This design was run with modified .lib files in place of the original ASAP7 PDK's. Gate delays, capacitances and power were changed (see the excerpt below), so these are not the results of the original ASAP7. The PDK's .lef, .gds and wire RC files are unchanged.

===== src/rtl/ahb_lite_regbank_if.sv =====
// Request/response bundle between one initiator and the register bank.
// The initiator drives write/trans/waddr/wdata; the bank answers with
// readyout/rdata/err using a full 4-phase handshake on trans/readyout.
interface ahb_lite_regbank_if;
  logic       write;
  logic       trans;
  logic [7:0] waddr;
  logic [7:0] wdata;
  logic       readyout;
  logic [7:0] rdata;
  logic       err;

  modport master (
    output write, trans, waddr, wdata,
    input  readyout, rdata, err
  );

  modport slave (
    input  write, trans, waddr, wdata,
    output readyout, rdata, err
  );
endinterface


===== src/rtl/ahb_lite_regbank.sv =====
// Scratch/config register bank behind a 4-phase request/response handshake.
// Register 0 is a read-only ID; registers 1..NREGS-1 are 8-bit read/write.
// A request is captured once, answered after WAIT_STATES+1 edges, and the
// response is held until the initiator drops trans.
module ahb_lite_regbank #(
  parameter int         NREGS       = 8,
  parameter int         WAIT_STATES = 1,
  parameter logic [7:0] ID          = 8'hA5
) (
  input logic               clock,
  input logic               rst,
  ahb_lite_regbank_if.slave bus
);

  localparam int AW = (NREGS > 1) ? $clog2(NREGS) : 1;

  typedef enum logic [1:0] {
    S_IDLE,
    S_WAIT,
    S_RESP
  } state_e;

  state_e     state_q, state_d;
  logic [3:0] cnt_q, cnt_d;
  logic       hold_write_q, hold_write_d;
  logic [7:0] hold_addr_q, hold_addr_d;
  logic [7:0] hold_wdata_q, hold_wdata_d;
  logic       readyout_q, readyout_d;
  logic [7:0] rdata_q, rdata_d;
  logic       err_q, err_d;

  logic [7:0] regs_q [1:NREGS-1];

  logic          in_range;
  logic [AW-1:0] idx;
  logic [7:0]    rd_val;
  logic          wr_en;

  // Range check on the full 8-bit address before any narrowing, so high
  // addresses never alias onto a real register.
  assign in_range = (32'(hold_addr_q) < 32'(NREGS));
  assign idx      = hold_addr_q[AW-1:0];

  // Read mux: register 0 is the constant ID, the rest come from the bank.
  always_comb begin
    rd_val = ID;
    if (idx != '0) rd_val = regs_q[idx];
  end

  // Next-state and response logic for the request/response handshake.
  always_comb begin
    // NOTE: every signal gets its hold value first so no path through the
    // case statement can leave one unassigned and infer a latch.
    state_d      = state_q;
    cnt_d        = cnt_q;
    hold_write_d = hold_write_q;
    hold_addr_d  = hold_addr_q;
    hold_wdata_d = hold_wdata_q;
    readyout_d   = readyout_q;
    rdata_d      = rdata_q;
    err_d        = err_q;
    wr_en        = 1'b0;

    unique case (state_q)
      S_IDLE: begin
        if (bus.trans) begin
          hold_write_d = bus.write;
          hold_addr_d  = bus.waddr;
          hold_wdata_d = bus.wdata;
          // WAIT spends WAIT_STATES counted cycles plus one decode cycle, so
          // readyout lands WAIT_STATES+1 edges after this capture edge.
          cnt_d        = 4'(WAIT_STATES);
          state_d      = S_WAIT;
        end
      end

      S_WAIT: begin
        // trans is deliberately not looked at here: a captured request
        // always completes, even if the initiator lets go early.
        if (cnt_q == 4'd0) begin
          state_d    = S_RESP;
          readyout_d = 1'b1;
          if (!in_range) begin
            rdata_d = 8'h00;
            err_d   = 1'b1;
          end else if (hold_write_q) begin
            rdata_d = hold_wdata_q;
            err_d   = 1'b0;
            wr_en   = (idx != '0);
          end else begin
            rdata_d = rd_val;
            err_d   = 1'b0;
          end
        end else begin
          cnt_d = cnt_q - 4'd1;
        end
      end

      S_RESP: begin
        // rdata keeps its last value after the handshake closes.
        if (!bus.trans) begin
          state_d    = S_IDLE;
          readyout_d = 1'b0;
          err_d      = 1'b0;
        end
      end

      default: state_d = S_IDLE;
    endcase
  end

  // Control, hold and response registers.
  always_ff @(posedge clock or posedge rst) begin
    // NOTE: state registers use non-blocking assignments so every flop
    // samples pre-edge values regardless of statement order.
    if (rst) begin
      state_q      <= S_IDLE;
      cnt_q        <= 4'd0;
      hold_write_q <= 1'b0;
      hold_addr_q  <= 8'h00;
      hold_wdata_q <= 8'h00;
      readyout_q   <= 1'b0;
      rdata_q      <= 8'h00;
      err_q        <= 1'b0;
    end else begin
      state_q      <= state_d;
      cnt_q        <= cnt_d;
      hold_write_q <= hold_write_d;
      hold_addr_q  <= hold_addr_d;
      hold_wdata_q <= hold_wdata_d;
      readyout_q   <= readyout_d;
      rdata_q      <= rdata_d;
      err_q        <= err_d;
    end
  end

  // Register bank storage; commits only on the response edge of a write.
  always_ff @(posedge clock or posedge rst) begin
    // NOTE: the bank is built from flops rather than a RAM macro, so it can
    // take the async reset and reads after reset are always defined.
    if (rst) begin
      for (int i = 1; i < NREGS; i++) regs_q[i] <= 8'h00;
    end else if (wr_en) begin
      regs_q[idx] <= hold_wdata_q;
    end
  end

  assign bus.readyout = readyout_q;
  assign bus.rdata    = rdata_q;
  assign bus.err      = err_q;

endmodule


===== src/flat_wrapper.sv =====
// flat-port wrapper written by rule: the top's interface ports become plain ports
module ahb_lite_regbank_flat 
#(
  parameter int         NREGS       = 8,
  parameter int         WAIT_STATES = 1,
  parameter logic [7:0] ID          = 8'hA5
)
  (clock, rst, bus_write, bus_trans, bus_waddr, bus_wdata, bus_readyout, bus_rdata, bus_err);
  ahb_lite_regbank_if bus_i ();
  input logic clock;
  input logic rst;
  input wire logic [$bits(bus_i.write)-1:0] bus_write;
  input wire logic [$bits(bus_i.trans)-1:0] bus_trans;
  input wire logic [$bits(bus_i.waddr)-1:0] bus_waddr;
  input wire logic [$bits(bus_i.wdata)-1:0] bus_wdata;
  output wire logic [$bits(bus_i.readyout)-1:0] bus_readyout;
  output wire logic [$bits(bus_i.rdata)-1:0] bus_rdata;
  output wire logic [$bits(bus_i.err)-1:0] bus_err;
  assign bus_i.write = bus_write;
  assign bus_i.trans = bus_trans;
  assign bus_i.waddr = bus_waddr;
  assign bus_i.wdata = bus_wdata;
  assign bus_readyout = bus_i.readyout;
  assign bus_rdata = bus_i.rdata;
  assign bus_err = bus_i.err;
  ahb_lite_regbank #(.NREGS(NREGS), .WAIT_STATES(WAIT_STATES), .ID(ID)) u_core (.clock(clock), .rst(rst), .bus(bus_i));
endmodule

===== config.mk =====
export PLATFORM = asap7
export DESIGN_NAME = ahb_lite_regbank_flat
export DESIGN_NICKNAME = d
export VERILOG_FILES = /design/src/rtl/ahb_lite_regbank_if.sv /design/src/rtl/ahb_lite_regbank.sv /design/src/flat_wrapper.sv
export SDC_FILE = /design/constraint.sdc
export NUM_CORES = 1
export LEC_CHECK = 0
export BC_NLDM_LIB_FILES = /design/modified/asap7sc7p5t_AO_RVT_FF_nldm_211120.lib /design/modified/asap7sc7p5t_INVBUF_RVT_FF_nldm_220122.lib /design/modified/asap7sc7p5t_OA_RVT_FF_nldm_211120.lib /design/modified/asap7sc7p5t_SIMPLE_RVT_FF_nldm_211120.lib /design/modified/asap7sc7p5t_SEQ_RVT_FF_nldm_220123.lib
export BUFFER_PORTS_ARGS = -buffer_cell BUFx2_ASAP7_75t_R
export CAP_MARGIN = 10
export CORE_ASPECT_RATIO = 1.1
export CORE_MARGIN = 3
export CORE_UTILIZATION = 45
export CORNER = BC
export CTS_BUF_LIST = BUFx4_ASAP7_75t_R BUFx8_ASAP7_75t_R BUFx16f_ASAP7_75t_R
export CTS_CLUSTER_SIZE = 24
export DETAILED_ROUTE_END_ITERATION = 10
export PLACE_DENSITY = 0.67
export SETUP_SLACK_MARGIN = 50.0
export SLEW_MARGIN = 20
export SYNTH_ARGS = -nofsm -noshare
export SYNTH_HDL_FRONTEND = slang
export SYNTH_SLANG_ARGS = --single-unit

===== constraint.sdc =====
# times in ps, capacitances in fF
create_clock -name clock -period 640 [get_ports clock]
set_input_delay 64 -clock clock [delete_from_list [all_inputs] [get_ports clock]]
set_output_delay 64 -clock clock [all_outputs]
set_load 5 [all_outputs]

===== asap7_excerpts/config.mk =====
# Excerpt of asap7/config.mk
# A value set with ?= is a default, which the design's own settings replace.
export DONT_USE_CELLS          = *x1p*_ASAP7* *xp*_ASAP7*
export DONT_USE_CELLS          += SDF* ICG*
export IO_PLACER_H             ?= M4
export IO_PLACER_V             ?= M5
export PLACE_DENSITY ?= 0.60
export MIN_ROUTING_LAYER       ?= M2
export MIN_CLK_ROUTING_LAYER   ?= M4
export MAX_ROUTING_LAYER       ?= M7

===== asap7_excerpts/tech.lef =====
# Excerpt of asap7/lef/asap7_tech_1x_201209.lef
LAYER M1
  TYPE ROUTING ;
  DIRECTION VERTICAL ;
  PITCH 0.036 ;
  WIDTH 0.018 ;
END M1
LAYER M2
  TYPE ROUTING ;
  DIRECTION HORIZONTAL ;
  WIDTH 0.018 ;
  PITCH 0.045 0.036 ;
END M2
LAYER M3
  TYPE ROUTING ;
  DIRECTION VERTICAL ;
  PITCH 0.036 ;
  WIDTH 0.018 ;
END M3
LAYER M4
  TYPE ROUTING ;
  DIRECTION HORIZONTAL ;
  PITCH 0.048 ;
  WIDTH 0.024 ;
END M4
LAYER M5
  TYPE ROUTING ;
  DIRECTION VERTICAL ;
  PITCH 0.048 ;
  WIDTH 0.024 ;
END M5
LAYER M6
  TYPE ROUTING ;
  DIRECTION HORIZONTAL ;
  PITCH 0.064 ;
  WIDTH 0.032 ;
END M6
LAYER M7
  TYPE ROUTING ;
  DIRECTION VERTICAL ;
  PITCH 0.064 ;
  WIDTH 0.032 ;
  TYPE ROUTING ;
  DIRECTION VERTICAL ;
END M7
# Excerpt of asap7/lef/asap7sc7p5t_28_R_1x_220121a.lef
SITE asap7sc7p5t
  CLASS CORE ;
  SIZE 0.054 BY 0.270 ;
END asap7sc7p5t

===== asap7_excerpts/setRC.tcl =====
# Excerpt of asap7/setRC.tcl
# kohm/um and fF/um, for estimates until the routed wires are extracted.
set_layer_rc -layer M2 -resistance 4.62311E-02 -capacitance 1.84542E-01
set_layer_rc -layer M3 -resistance 3.63251E-02 -capacitance 1.53955E-01
set_layer_rc -layer M4 -resistance 2.03083E-02 -capacitance 1.89434E-01
set_layer_rc -layer M5 -resistance 1.93005E-02 -capacitance 1.71593E-01
set_layer_rc -layer M6 -resistance 1.18619E-02 -capacitance 1.76146E-01
set_layer_rc -layer M7 -resistance 1.25311E-02 -capacitance 1.47030E-01
set_wire_rc -signal -resistance 3.23151E-02 -capacitance 1.73323E-01
set_wire_rc -clock -resistance 5.13971E-02 -capacitance 1.44549E-01

===== asap7_excerpts/modified/cells.lib =====
/* modified .lib: these are not the original PDK's values */
/* Excerpt of the modified library that the flow read. Cells: for some kinds of gate, the type with
   the most total area after synthesis of the first run. It also covers part of the worst setup path
   after layout of the first run. Delay tables are given for some arcs of that path, cut to the rows
   and columns near its slews and loads. Of an arc's conditions, only those that set its delay on
   the path are kept. The other tables are samples, cut to their first index points. All files have
   the units and conditions of the first. Everything else is left out. */
/* /design/modified/asap7sc7p5t_AO_RVT_FF_nldm_211120.lib (modified) */
library (asap7sc7p5t_AO_RVT_FF_nldm_211120) {
  delay_model : table_lookup;
  capacitive_load_unit (1,ff);
  leakage_power_unit : "1pW";
  time_unit : "1ps";
  voltage_unit : "1V";
  nom_voltage : 0.77;
  lu_table_template (delay_template_7x7_x1) {
    variable_1 : input_net_transition;
    variable_2 : total_output_net_capacitance;
  }
  cell (AOI21x1_ASAP7_75t_R) {
    area : 0.11664;
    leakage_power () {
      value : 53.3231;
    }
    pin (Y) {
      direction : output;
      function : "(!A1 * !B) + (!A2 * !B)";
      timing () {
        related_pin : "B";
        timing_sense : negative_unate;
        timing_type : combinational;
        when : "(A1 * !A2)";
        cell_rise (delay_template_7x7_x1) {
          index_1 ("10, 20, 40");
          index_2 ("0.72, 1.44");
          values ( \
            "13.4764, 16.3343", \
            "17.052, 20.6435", \
            "21.8324, 26.5531" \
          );
        }
      }
    }
    pin (A1) {
      direction : input;
      capacitance : 1.2026;
      rise_capacitance : 1.18658;
      fall_capacitance : 1.2026;
    }
    pin (A2) {
      direction : input;
      capacitance : 1.05708;
      rise_capacitance : 1.05617;
      fall_capacitance : 1.05708;
    }
    pin (B) {
      direction : input;
      capacitance : 1.20437;
      rise_capacitance : 1.20437;
      fall_capacitance : 1.20196;
    }
  }
}
/* /design/modified/asap7sc7p5t_INVBUF_RVT_FF_nldm_220122.lib (modified) */
library (asap7sc7p5t_INVBUF_RVT_FF_nldm_211120) {
  lu_table_template (delay_template_7x7_x1) {
    variable_1 : input_net_transition;
    variable_2 : total_output_net_capacitance;
  }
  cell (BUFx2_ASAP7_75t_R) {
    area : 0.0729;
    leakage_power () {
      value : 80.0203;
    }
    pin (Y) {
      direction : output;
      function : "A";
      timing () {
        related_pin : "A";
        timing_sense : positive_unate;
        timing_type : combinational;
        cell_rise (delay_template_7x7_x1) {
          index_1 ("5, 10, 20");
          index_2 ("1.44, 2.88");
          values ( \
            "12.3197, 14.54", \
            "13.8, 16.0146", \
            "16.4234, 18.6242" \
          );
        }
      }
    }
    pin (A) {
      direction : input;
      capacitance : 0.675139;
      rise_capacitance : 0.675139;
      fall_capacitance : 0.674746;
    }
  }
  cell (INVx1_ASAP7_75t_R) {
    area : 0.04374;
    leakage_power () {
      value : 22.5052;
    }
    pin (Y) {
      direction : output;
      function : "!A";
      timing () {
        related_pin : "A";
        timing_sense : negative_unate;
        timing_type : combinational;
        cell_rise (delay_template_7x7_x1) {
          index_1 ("40, 80");
          index_2 ("11.52, 23.04");
          values ( \
            "64.233, 106.459", \
            "83.5709, 125.946" \
          );
        }
      }
    }
    pin (A) {
      direction : input;
      capacitance : 0.738413;
      rise_capacitance : 0.738372;
      fall_capacitance : 0.738413;
    }
  }
}
/* /design/modified/asap7sc7p5t_OA_RVT_FF_nldm_211120.lib (modified) */
library (asap7sc7p5t_OA_RVT_FF_nldm_211120) {
  lu_table_template (delay_template_7x7_x1) {
    variable_1 : input_net_transition;
    variable_2 : total_output_net_capacitance;
  }
  power_lut_template (power_template_7x7_x1) {
    variable_1 : input_transition_time;
    variable_2 : total_output_net_capacitance;
  }
  cell (OA21x2_ASAP7_75t_R) {
    area : 0.10206;
    leakage_power () {
      value : 88.7947;
    }
    pin (Y) {
      direction : output;
      function : "(A1 * B) + (A2 * B)";
      timing () {
        related_pin : "A1";
        timing_sense : positive_unate;
        timing_type : combinational;
        cell_rise (delay_template_7x7_x1) {
          index_1 ("5, 10");
          index_2 ("1.44, 2.88, 5.76");
          values ( \
            "13.8865, 16.1333, 19.9819", \
            "15.184, 17.4314, 21.277" \
          );
        }
      }
      internal_power () {
        related_pin : "B";
        when : "(!A1 * A2)";
        rise_power (power_template_7x7_x1) {
          index_1 ("5, 10");
          index_2 ("1.44, 2.88, 5.76");
          values ( \
            "0.349338, 0.365505, 0.38352", \
            "0.339845, 0.354939, 0.373912" \
          );
        }
      }
    }
    pin (A1) {
      direction : input;
      capacitance : 0.60599;
      rise_capacitance : 0.597918;
      fall_capacitance : 0.60599;
    }
    pin (A2) {
      direction : input;
      capacitance : 0.63552;
      rise_capacitance : 0.63552;
      fall_capacitance : 0.635453;
    }
    pin (B) {
      direction : input;
      capacitance : 0.623595;
      rise_capacitance : 0.623595;
      fall_capacitance : 0.616667;
    }
  }
}
/* /design/modified/asap7sc7p5t_SIMPLE_RVT_FF_nldm_211120.lib (modified) */
library (asap7sc7p5t_SIMPLE_RVT_FF_nldm_250407) {
  lu_table_template (delay_template_7x7) {
    variable_1 : input_net_transition;
    variable_2 : total_output_net_capacitance;
  }
  power_lut_template (power_template_7x7) {
    variable_1 : input_transition_time;
    variable_2 : total_output_net_capacitance;
  }
  cell (AND2x2_ASAP7_75t_R) {
    area : 0.08748;
    cell_leakage_power : 53.0059;
    leakage_power () {
      value : 53.0059;
    }
    pin (Y) {
      direction : output;
      function : "(A * B)";
    }
    pin (A) {
      direction : input;
      capacitance : 0.684288;
      rise_capacitance : 0.684288;
      fall_capacitance : 0.670626;
    }
    pin (B) {
      direction : input;
      capacitance : 0.698183;
      rise_capacitance : 0.697128;
      fall_capacitance : 0.698183;
    }
  }
  cell (AND4x1_ASAP7_75t_R) {
    area : 0.10206;
    pin (Y) {
      direction : output;
      function : "(A * B * C * D)";
      timing () {
        related_pin : "A";
        timing_sense : positive_unate;
        timing_type : combinational;
        cell_rise (delay_template_7x7) {
          index_1 ("80, 160");
          index_2 ("2.88, 5.76");
          values ( \
            "47.0284, 57.1035", \
            "56.6872, 66.6567" \
          );
        }
      }
    }
    pin (A) {
      direction : input;
      capacitance : 0.795684;
      rise_capacitance : 0.794229;
      fall_capacitance : 0.795684;
    }
    pin (B) {
      direction : input;
      capacitance : 0.742769;
      rise_capacitance : 0.742769;
      fall_capacitance : 0.730012;
    }
    pin (C) {
      direction : input;
      capacitance : 0.740654;
      rise_capacitance : 0.740654;
      fall_capacitance : 0.726765;
    }
    pin (D) {
      direction : input;
      capacitance : 0.762368;
      rise_capacitance : 0.762368;
      fall_capacitance : 0.747596;
    }
  }
  cell (NAND2x1_ASAP7_75t_R) {
    area : 0.08748;
    cell_leakage_power : 43.8137;
    leakage_power () {
      value : 43.8137;
    }
    pin (Y) {
      direction : output;
      function : "(!A) + (!B)";
      timing () {
        related_pin : "B";
        timing_sense : negative_unate;
        timing_type : combinational;
        cell_fall (delay_template_7x7) {
          index_1 ("20, 40, 80");
          index_2 ("5.76, 11.52");
          values ( \
            "23.1713, 36.6677", \
            "29.4276, 43.8436", \
            "37.3965, 56.1753" \
          );
        }
      }
      internal_power () {
        related_pin : "B";
        rise_power (power_template_7x7) {
          index_1 ("5, 10");
          index_2 ("0.72, 1.44, 2.88");
          values ( \
            "0.375538, 0.410585, 0.442652", \
            "0.342513, 0.37292, 0.408287" \
          );
        }
      }
    }
    pin (A) {
      direction : input;
      capacitance : 1.15451;
      rise_capacitance : 1.15451;
      fall_capacitance : 1.11848;
    }
    pin (B) {
      direction : input;
      capacitance : 1.15619;
      rise_capacitance : 1.15447;
      fall_capacitance : 1.15619;
    }
  }
  cell (NOR2x1_ASAP7_75t_R) {
    area : 0.08748;
    cell_leakage_power : 47.2491;
    leakage_power () {
      value : 47.2491;
    }
    pin (Y) {
      direction : output;
      function : "(!A * !B)";
      timing () {
        related_pin : "A";
        timing_sense : negative_unate;
        timing_type : combinational;
        cell_rise (delay_template_7x7) {
          index_1 ("5, 10");
          index_2 ("0.72, 1.44");
          values ( \
            "8.9924, 11.496", \
            "10.6076, 13.1912" \
          );
        }
      }
    }
    pin (A) {
      direction : input;
      capacitance : 1.47074;
      rise_capacitance : 1.42121;
      fall_capacitance : 1.47074;
    }
    pin (B) {
      direction : input;
      capacitance : 1.49066;
      rise_capacitance : 1.49066;
      fall_capacitance : 1.48801;
    }
  }
  cell (OR2x2_ASAP7_75t_R) {
    area : 0.08748;
    cell_leakage_power : 93.9831;
    leakage_power () {
      value : 93.9831;
    }
    pin (Y) {
      direction : output;
      function : "(A) + (B)";
      timing () {
        related_pin : "A";
        timing_sense : positive_unate;
        timing_type : combinational;
        cell_rise (delay_template_7x7) {
          index_1 ("5, 10, 20");
          index_2 ("1.44, 2.88");
          values ( \
            "11.1413, 12.9784", \
            "12.3586, 14.191", \
            "14.653, 16.4853" \
          );
        }
      }
    }
    pin (A) {
      direction : input;
      capacitance : 0.631531;
      rise_capacitance : 0.617662;
      fall_capacitance : 0.631531;
    }
    pin (B) {
      direction : input;
      capacitance : 0.629246;
      rise_capacitance : 0.629246;
      fall_capacitance : 0.628618;
    }
  }
  cell (TIEHIx1_ASAP7_75t_R) {
    area : 0.04374;
    cell_leakage_power : 0.795658;
    leakage_power () {
      value : 0.795658;
    }
    pin (H) {
      direction : output;
      function : "1";
    }
  }
}
/* /design/modified/asap7sc7p5t_SEQ_RVT_FF_nldm_220123.lib (modified) */
library (asap7sc7p5t_SEQ_RVT_FF_nldm_220123) {
  lu_table_template (delay_template_7x7) {
    variable_1 : input_net_transition;
    variable_2 : total_output_net_capacitance;
  }
  power_lut_template (passive_power_template_7x1) {
    variable_1 : input_transition_time;
  }
  cell (DFFASRHQNx1_ASAP7_75t_R) {
    area : 0.37908;
    leakage_power () {
      value : 108.682;
    }
    pin (QN) {
      direction : output;
      function : "IQN";
      timing () {
        related_pin : "CLK";
        timing_sense : non_unate;
        timing_type : rising_edge;
        cell_fall (delay_template_7x7) {
          index_1 ("10, 20, 40");
          index_2 ("11.52, 23.04");
          values ( \
            "63.9103, 88.017", \
            "66.3484, 90.4504", \
            "69.9631, 94.0948" \
          );
        }
      }
    }
    pin (CLK) {
      direction : input;
      capacitance : 0.654098;
      rise_capacitance : 0.654098;
      fall_capacitance : 0.653845;
      internal_power () {
        when : "(!D * !RESETN * !SETN * !QN)";
        rise_power (passive_power_template_7x1) {
          index_1 ("5, 10, 20");
          values ( \
            "0.29436, 0.290101, 0.285975" \
          );
        }
      }
    }
    pin (D) {
      direction : input;
      capacitance : 0.810458;
      rise_capacitance : 0.810458;
      fall_capacitance : 0.806664;
    }
    pin (RESETN) {
      direction : input;
      capacitance : 1.04378;
      rise_capacitance : 1.04378;
      fall_capacitance : 1.04039;
    }
    pin (SETN) {
      direction : input;
      capacitance : 1.5138;
      rise_capacitance : 1.51074;
      fall_capacitance : 1.5138;
    }
    ff (IQN,IQNN) {
      clear : "!SETN";
      clocked_on : "CLK";
      next_state : "!D";
      preset : "!RESETN";
    }
  }
}

The following results are with the modified .lib, not the original.
# Cells and area after synthesis of the first run, for the excerpt's cell types
[synth_cell_usage] cell_type="DFFASRHQNx1" count=89 total_area_um2=33.738
[synth_cell_usage] cell_type="NAND2x1" count=74 total_area_um2=6.474
[synth_cell_usage] cell_type="OA21x2" count=50 total_area_um2=5.103
[synth_cell_usage] cell_type="AND2x2" count=33 total_area_um2=2.887
[synth_cell_usage] cell_type="AOI21x1" count=23 total_area_um2=2.683
[synth_cell_usage] cell_type="INVx1" count=38 total_area_um2=1.662
[synth_cell_usage] cell_type="BUFx2" count=21 total_area_um2=1.531
[synth_cell_usage] cell_type="OR2x2" count=11 total_area_um2=0.962
[synth_cell_usage] cell_type="AND4x1" count=6 total_area_um2=0.612
[synth_cell_usage] cell_type="NOR2x1" count=7 total_area_um2=0.612
[synth_cell_usage] cell_type="TIEHIx1" count=1 total_area_um2=0.044
[synth_cell_usage] cell_type="other types (19)" count=91 total_area_um2=10.250
[synth_cell_usage] cell_type="total" count=444 total_area_um2=66.558

# Worst setup path after layout of the first run, arc by arc
# With extracted wires. A load is pins plus wire; the timer also models wire resistance, so a delay can differ from the table's value at that load.
[layout_path_start] path_type="register to register" launch_clock_arrival_ps=49.7
[layout_arcs] cell_type="DFFASRHQNx1" arc="CLK->QN" edges="rise->fall" wire_delay_in_ps=0.0 in_slew_ps=22.5 fanout=14 load_fF=13.99 cell_delay_ps=71.3 t_out_ps=121.0
[layout_arcs] cell_type="INVx1" arc="A->Y" edges="fall->rise" wire_delay_in_ps=0.6 in_slew_ps=71.9 fanout=14 load_fF=15.21 cell_delay_ps=92.2 t_out_ps=213.9
[layout_arcs] cell_type="AND4x1" arc="A->Y" edges="rise->rise" wire_delay_in_ps=1.8 in_slew_ps=144.6 fanout=3 load_fF=2.92 cell_delay_ps=54.9 t_out_ps=270.5
[layout_arcs] cell_type="NAND2x1" arc="B->Y" edges="rise->fall" wire_delay_in_ps=0.2 in_slew_ps=30.0 fanout=11 load_fF=10.33 cell_delay_ps=36.7 t_out_ps=307.5
[layout_arcs] cell_type="AND2x2" arc="B->Y" edges="fall->fall" wire_delay_in_ps=0.7 in_slew_ps=73.4 fanout=1 load_fF=1.28 cell_delay_ps=34.2 t_out_ps=342.4
[layout_arcs] cell_type="AOI21x1" arc="B->Y" edges="fall->rise" wire_delay_in_ps=0.1 in_slew_ps=10.6 fanout=1 load_fF=0.91 cell_delay_ps=14.5 t_out_ps=356.9
[layout_path_end] arrival_ps=357.0 t_required_ps=676.1 slack_ps=319.1

The following results are with the modified .lib, not the original.
==> results of run 1 <==
[synth_stat cells (all sizes together)]
master,instances
DFFASRHQN,89
NAND2,74
OA21,50
INV,39
AND2,33
BUF,25
AOI21,23
OA211,16
AO21,14
OR2,11
OR3,10
AND3,9
OAI21,8
AND4,7
NOR2,7
OAI22,6
OR4,6
AO32,4
AND5,3
OR5,3
AO222,2
AOI211,2
AO22,1
OA33,1
TIEHI,1
[final cells by class]
class / count / area (µm²) / share of cell area
multi-input combinational: 290 / 29.1 / 0.387
timing repair buffer: 31 / 2.29 / 0.0304
tie: 89 / 3.89 / 0.0517
clock inverter: 7 / 0.846 / 0.0112
tap: 92 / 2.68 / 0.0357
inverter: 39 / 1.75 / 0.0233
clock buffer: 9 / 0.919 / 0.0122
sequential: 89 / 33.7 / 0.448
[placed cells by master, fill, tap and decap left out, drive strengths merged, types with 2 or more instances in the layout]
cell | synthesis | final
AO21 | 14 | 14
OAI22 | 6 | 6
BUF | 25 | 40
AOI211 | 2 | 2
INV | 39 | 45
OAI21 | 8 | 8
OR5 | 3 | 3
AOI21 | 23 | 23
OA211 | 16 | 16
AND2 | 33 | 33
NOR2 | 7 | 7
OA21 | 50 | 50
AO32 | 4 | 4
AO222 | 2 | 2
OR2 | 11 | 11
AND5 | 3 | 3
OR4 | 6 | 6
OR3 | 10 | 10
NAND2 | 74 | 74
AND4 | 7 | 7
AND3 | 9 | 9
TIEHI | 1 | 89
DFFASRHQN | 89 | 89
[metrics by stage]
| stage | hold WS, ps | cell area (µm²) | utilization |
|---|---|---|---|
| after CTS | 23.7 | 75.2 | 0.524 |
| after detailed placement | 35.6 | 73.5 | 0.512 |
| after global placement | 35.1 | 73.5 | 0.512 |
| after global routing | 21.2 | 75.2 | 0.524 |
| final | 24.7 | 75.2 | 0.524 |
| after floorplan | 32.5 | 70.4 | - |
[routing by layer]
layer	vias up	part of all wire	GRT usage
M7	-	0	0
M6	0	0	0
M5	0	0.018	0.0135
M4	31	0.11	0.0225
M3	231	0.49	0.0987
M2	2519	0.38	0.112
M1	1623	-	-
[flip-flops by register name (all words and copies together) (netlist names)]
name	flops
u_core.bus.err	1
u_core.bus.rdata	8
u_core.bus.readyout	1
u_core.cnt_q	4
u_core.hold_addr_q	8
u_core.hold_wdata_q	8
u_core.hold_write_q	1
u_core.regs_q	56
u_core.state_q	2
[kinds of logic after synthesis]
logic type	count (synthesis)
other cells	1
compound gates	127
simple gates	163
buf+inv	64
flops	89
[worst max-delay path by stage]
stage,from,to,slack [ps],depth (start not counted)
after detailed placement,u_core.hold_write_q,u_core.regs_q[15],328,5
after global placement,u_core.hold_write_q,u_core.regs_q[15],334,5
after floorplan,rst,u_core.bus.err,266,1
after global routing,u_core.hold_write_q,u_core.regs_q[13],308,5
final,u_core.hold_write_q,u_core.regs_q[13],319,5
after CTS,u_core.hold_write_q,u_core.regs_q[13],324,5
[worst max-delay path, stage by stage, from the launching register on]
cell and delay (ps):
DFFASRHQNx1 71, INVx1 92, AND4x1 55, NAND2x1 37, AND2x2 34, AOI21x1 14
[power groups by stage]
stage | clock [mW] | sequential, mW | combinational [mW]
after floorplan | 0 | 0.196 | 0.336
after global placement | 0 | 0.246 | 0.307
after detailed placement | 0 | 0.246 | 0.308
after CTS | 0.155 | 0.242 | 0.309
after global routing | 0.162 | 0.246 | 0.322
final | 0.154 | 0.242 | 0.310
==> summary.md, run 1 <==
| Metric | Value |
|---|---|
| Post-route minimum period | 321 ps |
| Core ar. | 144 µm² |
| Syn Inst Count | 444 |
| Port bufs | 29 |
| M2 WL | 517 µm |
| Starting DRT DRC Count | 123 |
| Mapped cell area | 66.6 µm² |
| Power Density | 9390 nW/µm² |
| Clk Latency, worst-skew pair | 51 ps |
| Root Buffer | BUFx4 |
| CP Class | reg2reg |
| Final GP Congestion | 0.583 |
| Slew margin rel. | 0.359 |
| Data arrival time of the worst path | 357 ps |
| Slew @ Worst Pin | 205 ps |
| Max rail drop VDD | 2.03 mV |
| # DRC | 0 |
| Leak | 23.8 nW |
| Setup WS pre-CTS | 328 ps |
| CP max FO | 14 |
| Reg clk slew, reported paths | 23 ps |
| Final Skew | 4.82 ps |
| R2r worst-path depth | 5 |
| Max-cap violation count | 0 |
| Hold path depth | 2 |
| Class of the worst hold path | in2reg |
| Die ar. | 330 µm² |
| Compound-gate portion of the synthesized area | 0.212 |
| Worst setup margin | 319 ps |
| Power, Total | 0.706 mW |
| Top cell type's share of synthesized area | 0.507 |
| Clock share of power | 0.217 |
| Beginning of the worst hold path | bus_wdata[7] |
| Routed WL | 1350 µm |
| Vias per std cell | 6.82 |
| Cell variety after synth | 30 |
| Mean Syn Cell Area | 0.150 µm² |
| CTS resizes | 0 |
| Largest family of logic cells by synthesized area | simple AND/OR/NAND/NOR gates |
| Sequential power share | 0.343 |
| Endpoint with the worst hold slack | u_core.hold_wdata_q[7] |
| Max Fclk | 3120 MHz |
| Post-CTS Hold Fix Bufs | 0 |
| Clock tree buffer depth | 2 |
| CTS tree | built |
| RR Startpoint | u_core.hold_write_q |
| Synthesized-area fraction occupied by adder cells | 0 |
| Hpwl dp | 978 µm |
| Layout Nets | 569 |
| Pins over their slew limit | 0 |
| Drt first pass iters | 4 |
| WP data required | 676 ps |
| Die X | 17.6 µm |
| Number of synthesized register bits | 89 |
| Capturing point of the worst reg2reg path | u_core.regs_q[13] |
| Filler cells | 757 |
| Simple-Gate Fraction of Synth Area | 0.225 |
| Num ports | 30 |
| Area leader, netlist | DFFASRHQNx1 |
| GRT Overall Usage | 0.0506 |
| Final Cycle Share | 0.501 |
| Status | completed |
| Total grt overflow | 0 |
| Initial Util | 0.464 |
| Comb power frac | 0.439 |
| DP Cell Count | 630 |
| Xor-xnor portion of the synthesized cell area | 0 |
| Row cnt | 46 |
| Final std cells w/o fill | 646 |
| Final setup viols | 0 |
| Post-CTS setup buffers | 0 |
| Final TNS setup | 0 ps |
| Worst setup EP type | flop |
| M4 wire len | 142 µm |
| H-tree levels | 3 |
| Cell internal pwr | 0.386 mW |
| Die Ht | 18.8 µm |
| Area growth syn-to-layout | 13.0% |
| CTS sink count | 89 |
| Area contributors post-synth | DFFASRHQNx1, NAND2x1, OA21x2, AND2x2, AOI21x1 |
| R2r setup slk | 319 ps |
| Fraction of layout cells with a size suffix above 1 | 0.298 |
| RSZ-0062 raised after global routing | false |
| First-pass GRT wire length | 2110 µm |
| Via total after detailed routing | 4,404 |
| Inserted Diodes | 0 |
| Final hold violations | 0 |
| Antenna-violating nets left | 0 |
| NetSw | 0.320 mW |
| YS warnings | 1 |
| Vias in the first global route | 3,989 |
| M3 wire len | 667 µm |
| Post-synthesis sequential area ratio | 0.507 |
| Routed len/inst | 2.09 µm |
| Switching Share | 0.454 |
| CTS Buf Count | 9 |
| Largest net degree at the start of global routing | 53 |
| Startpoint Class | flop |
Power figures use the tool's default switching activity.
==> run 2, diff against run 1 <==
PLACE_DENSITY = 0.69   (was 0.67)
clock period = 280 ps   (was 640 ps; I/O delays follow)
The following results are with the modified .lib, not the original.
==> run 2 against run 1 <==
Effect of this change: first-iteration DRC count decreased by 23%; hold slack got worse by 23 ps; global-route usage about the same; largest power group unchanged; non-clock buffer count increased by 28; fmax increased by 44%; critical endpoint is now u_core.regs_q[55]; flip-flop and latch count unchanged; cell count increased by 3.9%; die area unchanged.
==> summary.md, run 2 (same netlist as run 1, synthesis figures left out) <==
| Metric | Value |
|---|---|
| Status | completed (unchanged) |
| CP Class | reg2reg (unchanged) |
| Most used cell, CP | AND5x2 |
| Largest net degree at the start of global routing | 49 (was 53) |
| Drt first pass iters | 4 (unchanged) |
| Total grt overflow | 0 (unchanged) |
| Fraction of layout cells with a size suffix above 1 | 0.335 (was 0.298) |
| Power, Total | 1.62 mW (was 0.706 mW) |
| Die ar. | 330 µm² (unchanged) |
| CP max stage cell | AND5x1 (was INVx1) |
| Final setup viols | 0 (unchanged) |
| Via total after detailed routing | 4,463 (was 4,404) |
| Area growth syn-to-layout | 16.1% (was 13.0%) |
| Buffer and inverter count on the worst path | 1 (unchanged) |
| Routed len/inst | 1.99 µm (was 2.09 µm) |
| Post-route minimum period | 223 ps (was 321 ps) |
| Starting DRT DRC Count | 95 (was 123) |
| M3 wire len | 669 µm (was 667 µm) |
| CTS sink count | 89 (unchanged) |
| Port bufs | 29 (unchanged) |
| Max-cap violation count | 0 (unchanged) |
| Routed WL | 1340 µm (was 1350 µm) |
| Final Cycle Share | 0.795 (was 0.501) |
| CTS Buf Count | 9 (unchanged) |
| Final Skew | 4.44 ps (was 4.82 ps) |
| Row cnt | 46 (unchanged) |
| Layout Nets | 597 (was 569) |
| Vias in the first global route | 4,219 (was 3,989) |
| WP data required | 322 ps (was 676 ps) |
| CTS tree | built (unchanged) |
| Clock tree buffer depth | 2 (unchanged) |
| RSZ-0062 raised after global routing | false (unchanged) |
| Max rail drop VDD | 4.11 mV (was 2.03 mV) |
| Num ports | 30 (unchanged) |
| Power Density | 20,900 nW/µm² (was 9390 nW/µm²) |
| Final TNS setup | 0 ps (unchanged) |
| Largest Register | u_core.regs_q (unchanged) |
| Clk Latency, worst-skew pair | 50 ps (was 51 ps) |
| Final hold violations | 0 (unchanged) |
| Hpwl dp | 975 µm (was 978 µm) |
| Slew @ Worst Pin | 135 ps (was 205 ps) |
| Max reg flops | 56 (unchanged) |
| Worst setup EP type | flop (unchanged) |
| Startpoint Class | flop (unchanged) |
| First-pass GRT wire length | 2160 µm (was 2110 µm) |
| H-tree levels | 3 (unchanged) |
| Core ar. | 144 µm² (unchanged) |
| Data arrival time of the worst path | 264 ps (was 357 ps) |
| Largest stage delay, worst path | 53 ps (was 92 ps) |
| M4 wire len | 149 µm (was 142 µm) |
| Most frequent cells in the layout | DFFASRHQNx1, TIEHIx1, NAND2x1 (unchanged) |
| Antenna-violating nets left | 0 (unchanged) |
| Pins over their slew limit | 0 (unchanged) |
| Post-Route Hold Slack | 1.52 ps (was 24.7 ps) |
| Class of the worst hold path | in2reg (unchanged) |
| Delay-heaviest family, CP | simple AND/OR/NAND/NOR gates (unchanged) |
| GRT Overall Usage | 0.0509 (was 0.0506) |
| Initial Util | 0.464 (unchanged) |
| Crit path cell chain | AND5x2 -> AND5x2 -> BUFx6f -> AND5x1 -> AOI21x1 (was INVx1 -> AND4x1 -> NAND2x1 -> AND2x2 -> AOI21x1) |
| Reg clk slew, reported paths | 23 ps (about the same) |
| Root Buffer | BUFx4 (unchanged) |
| Die Ht | 18.8 µm (unchanged) |
| CP max FO | 9 (was 14) |
| # DRC | 0 (unchanged) |
| Final GP Congestion | 0.553 (was 0.583) |
| Die X | 17.6 µm (unchanged) |
| Leak | 25.7 nW (was 23.8 nW) |
| M2 WL | 488 µm (was 517 µm) |
| Vias per std cell | 6.65 (was 6.82) |
| Max Fclk | 4490 MHz (was 3120 MHz) |
| Slew margin rel. | 0.577 (was 0.359) |
| Inserted Diodes | 0 (unchanged) |
run 2: path summary, 6_finish.rpt:
kind	to	startpoint	depth (start not counted)	slack, ps
setup / recovery	u_core.regs_q[55]	u_core.hold_addr_q[5]	5	57
max in group asynchronous	u_core.regs_q[38]	rst	4	185
setup reg to reg	u_core.regs_q[55]	u_core.hold_addr_q[5]	5	57
hold reg to reg	u_core.bus.rdata[4]	u_core.bus.rdata[4]	1	35
hold / removal	u_core.hold_addr_q[4]	bus_waddr[4]	3	2
min in group asynchronous	u_core.hold_wdata_q[0]	rst	3	7
run 2: report_power, final:
| part | leakage, nW | switching [mW] | internal [mW] |
|---|---|---|---|
| sequential | 5.32 | 0.114 | 0.379 |
| combinational | 19.5 | 0.411 | 0.392 |
| clock | 0.799 | 0.192 | 0.128 |
run 2: through the flow:
stage	area (µm²)	setup slack [ps]	util	std cells
finish	77.3	57.3	0.539	671
global route	77.3	50.5	0.539	671
CTS	77.3	51.9	0.538	671
detailed placement	74.3	35.6	0.518	638
global placement	74.3	39.1	0.518	638
floorplan	70.4	72.6	-	532
run 2: area by class of cell:
class	count	area (µm²)
clock inverter	4	0.335
multi-input combinational	290	29.2
tie	89	3.89
timing repair buffer	59	4.77
fill	715	66.2
tap	92	2.68
clock buffer	9	0.919
sequential	89	33.7
inverter	39	1.75
run 2: worst register-to-register path, delay by kind of cell (launching register included):
kind | cells | stage delay, ps
AO/OA/AOI/OAI | 1 | 19
buffers and inverters | 1 | 18
flip-flops | 1 | 46
AND/OR/NAND/NOR | 3 | 133
run 2: metal layers:
layer  GRT usage  part of all wire
M7             0                 0
M5        0.0126             0.022
M3         0.104              0.50
M2         0.110              0.36
M6             0                 0
M4        0.0217              0.11
run 2: timing repair:
action,CTS,global route
pin swaps,1,0
endpoints found under the hold margin,35,0
gates resized for setup,1,3
setup buffers,2,0
endpoints found under the setup margin,12,12
hold buffers,18,0
cloned,0,0
==> run 3, diff against run 2 <==
PLACE_DENSITY = 0.67   (was 0.69)
clock period = 230 ps   (was 280 ps; I/O delays follow)
The following results are with the modified .lib, not the original.
==> run 3 against run 2 <==
Effect of this change: the run now ends with hold timing unresolved; clock skew decreased by 0.52 ps; critical path depth stayed put; clock-buffer cell count grew 1; setup slack worse by 38 ps; register-to-register slack got worse by 38 ps.
==> summary.md, run 3 (same netlist as run 1, synthesis figures left out) <==
| Metric | Value |
|---|---|
| R2r setup slk | 19 ps (was 57 ps) |
| Die ar. | 330 µm² (unchanged) |
| Starting DRT DRC Count | 172 (was 95) |
| Row cnt | 46 (unchanged) |
| Root Buffer | BUFx4 (unchanged) |
| Max Fclk | 4750 MHz (was 4490 MHz) |
| CP Class | reg2reg (unchanged) |
| Slew margin rel. | 0.377 (was 0.577) |
| Final GP Congestion | 0.568 (was 0.553) |
| # DRC | 0 (unchanged) |
| Post-Route Hold Slack | -0.606 ps (was 1.52 ps) |
| Max reg flops | 56 (unchanged) |
| Leak | 31.1 nW (was 25.7 nW) |
| Data arrival time of the worst path | 253 ps (was 264 ps) |
| H-tree levels | 3 (unchanged) |
| WP data required | 272 ps (was 322 ps) |
| Clk Latency, worst-skew pair | 50 ps (about the same) |
| Via total after detailed routing | 4,754 (was 4,463) |
| Area growth syn-to-layout | 25.0% (was 16.1%) |
| Antenna-violating nets left | 0 (unchanged) |
| Largest net degree at the start of global routing | 90 (was 49) |
| RSZ-0062 raised after global routing | true (was false) |
| Max-cap violation count | 0 (unchanged) |
| Hpwl dp | 990 µm (was 975 µm) |
| CTS Buf Count | 9 (unchanged) |
| Total grt overflow | 0 (unchanged) |
| Layout Nets | 638 (was 597) |
| Filler cells | 760 (was 715) |
| RR Startpoint | u_core.hold_addr_q[4] (was u_core.hold_addr_q[5]) |
| Routed len/inst | 2.00 µm (was 1.99 µm) |
| Class of the worst hold path | in2async (was in2reg) |
| Fraction of layout cells with a size suffix above 1 | 0.413 (was 0.335) |
| Largest Register | u_core.regs_q (unchanged) |
| Clock tree buffer depth | 2 (unchanged) |
| Final Cycle Share | 0.916 (was 0.795) |
| Vias in the first global route | 4,387 (was 4,219) |
| Vias per std cell | 6.65 (about the same) |
| Slew @ Worst Pin | 199 ps (was 135 ps) |
| Final hold violations | 3 (was 0) |
| Failing checks | hold timing |
| CP max FO | 5 (was 9) |
| Final Skew | 3.92 ps (was 4.44 ps) |
| Reg clk slew, reported paths | 23 ps (about the same) |
| Most frequent cells in the layout | DFFASRHQNx1, TIEHIx1, NAND2x1 (unchanged) |
| Final setup viols | 0 (unchanged) |
| Initial Util | 0.464 (unchanged) |
| Num ports | 30 (unchanged) |
| Post-route minimum period | 211 ps (was 223 ps) |
| Port bufs | 29 (unchanged) |
| Worst Setup SP | u_core.hold_addr_q[4] (was u_core.hold_addr_q[5]) |
| Worst setup EP type | flop (unchanged) |
| CTS tree | built (unchanged) |
| Drt first pass iters | 4 (unchanged) |
| Core ar. | 144 µm² (unchanged) |
| Die X | 17.6 µm (unchanged) |
| Max rail drop VDD | 7.76 mV (was 4.11 mV) |
| Startpoint Class | flop (unchanged) |
| Pins over their slew limit | 0 (unchanged) |
| GRT Overall Usage | 0.0538 (was 0.0509) |
| Inserted Diodes | 0 (unchanged) |
| Final TNS setup | 0 ps (unchanged) |
| Routed WL | 1430 µm (was 1340 µm) |
| Die Ht | 18.8 µm (unchanged) |
| CTS sink count | 89 (unchanged) |
| Power Density | 27,400 nW/µm² (was 20,900 nW/µm²) |
| First-pass GRT wire length | 2260 µm (was 2160 µm) |
| Status | complete, but fails checks (was completed) |
==> run 3: cell count changes in the layout (fill, tap and decap cells not counted), sizes merged <==
| cell | delta |
|---|---|
| BUF | +41 |
| INV | +2 |
| OR5 | +1 |
==> run 3: timing repair <==
action / in CTS / in global routing
endpoints found under the hold margin: 18 / 0
gates resized for setup: 32 / 13
gates cloned: 3 / 0
endpoints found under the setup margin: 75 / 76
pin swaps: 12 / 9
hold buffers: 28 / 0
setup buffers: 18 / 3
==> run 3: worst paths after layout <==
path,endpoint,cells after the start
max,u_core.regs_q[16],5
max in group asynchronous,u_core.regs_q[14],3
min,u_core.hold_wdata_q[7],3
max reg2reg,u_core.regs_q[16],5
min in group clock,u_core.hold_wdata_q[6],4
min reg2reg,u_core.bus.rdata[4],1
==> run 3: cell type report <==
type | count | area [µm²] | share of cell area
Tap cell | 92 | 2.68 | 0.0322
Sequential cell | 89 | 33.7 | 0.406
Multi-Input combinational cell | 291 | 30.6 | 0.367
Tie cell | 89 | 3.89 | 0.0468
Inverter | 39 | 1.82 | 0.0219
Clock inverter | 6 | 0.496 | 0.00596
Timing Repair Buffer | 99 | 8.98 | 0.108
Clock buffer | 10 | 1.02 | 0.0123
==> run 3: worst max-delay path, cell delays in order (launching register included) <==
cell and delay, ps:
DFFASRHQNx1 45, AND5x2 37, AND5x2 40, BUFx6f 19, AND4x2 43, AOI21x1 16
==> run 3: through the flow <==
| step | total power [mW] | setup slack, ps | instances | utilization | area (µm²) |
|---|---|---|---|---|---|
| floorplan | 1.49 | 27.4 | 532 | - | 70.9 |
| global placement | 1.62 | 13.8 | 647 | 0.526 | 75.4 |
| detailed placement | 1.62 | 11.1 | 647 | 0.526 | 75.4 |
| CTS | 2.25 | 23.1 | 712 | 0.574 | 82.3 |
| global route | 2.35 | 16.9 | 715 | 0.580 | 83.2 |
| finish | 2.28 | 19.4 | 715 | 0.580 | 83.2 |
==> run 3: routing by layer <==
layer  global-route usage  vias to the layer above  wire [µm]
M1                      -                     1765          -
M2                  0.117                     2678        522
M3                  0.108                      283        711
M4                 0.0220                       28        161
M5                 0.0147                        0         35
M6                      0                        0          0
M7                      0                        -          0
==> run 3: report_power, final <==
part           internal (mW)  switching, mW  leakage (nW)
Sequential             0.462          0.140          5.32
Combinational          0.680          0.572          24.8
Clock                  0.175          0.248         0.948
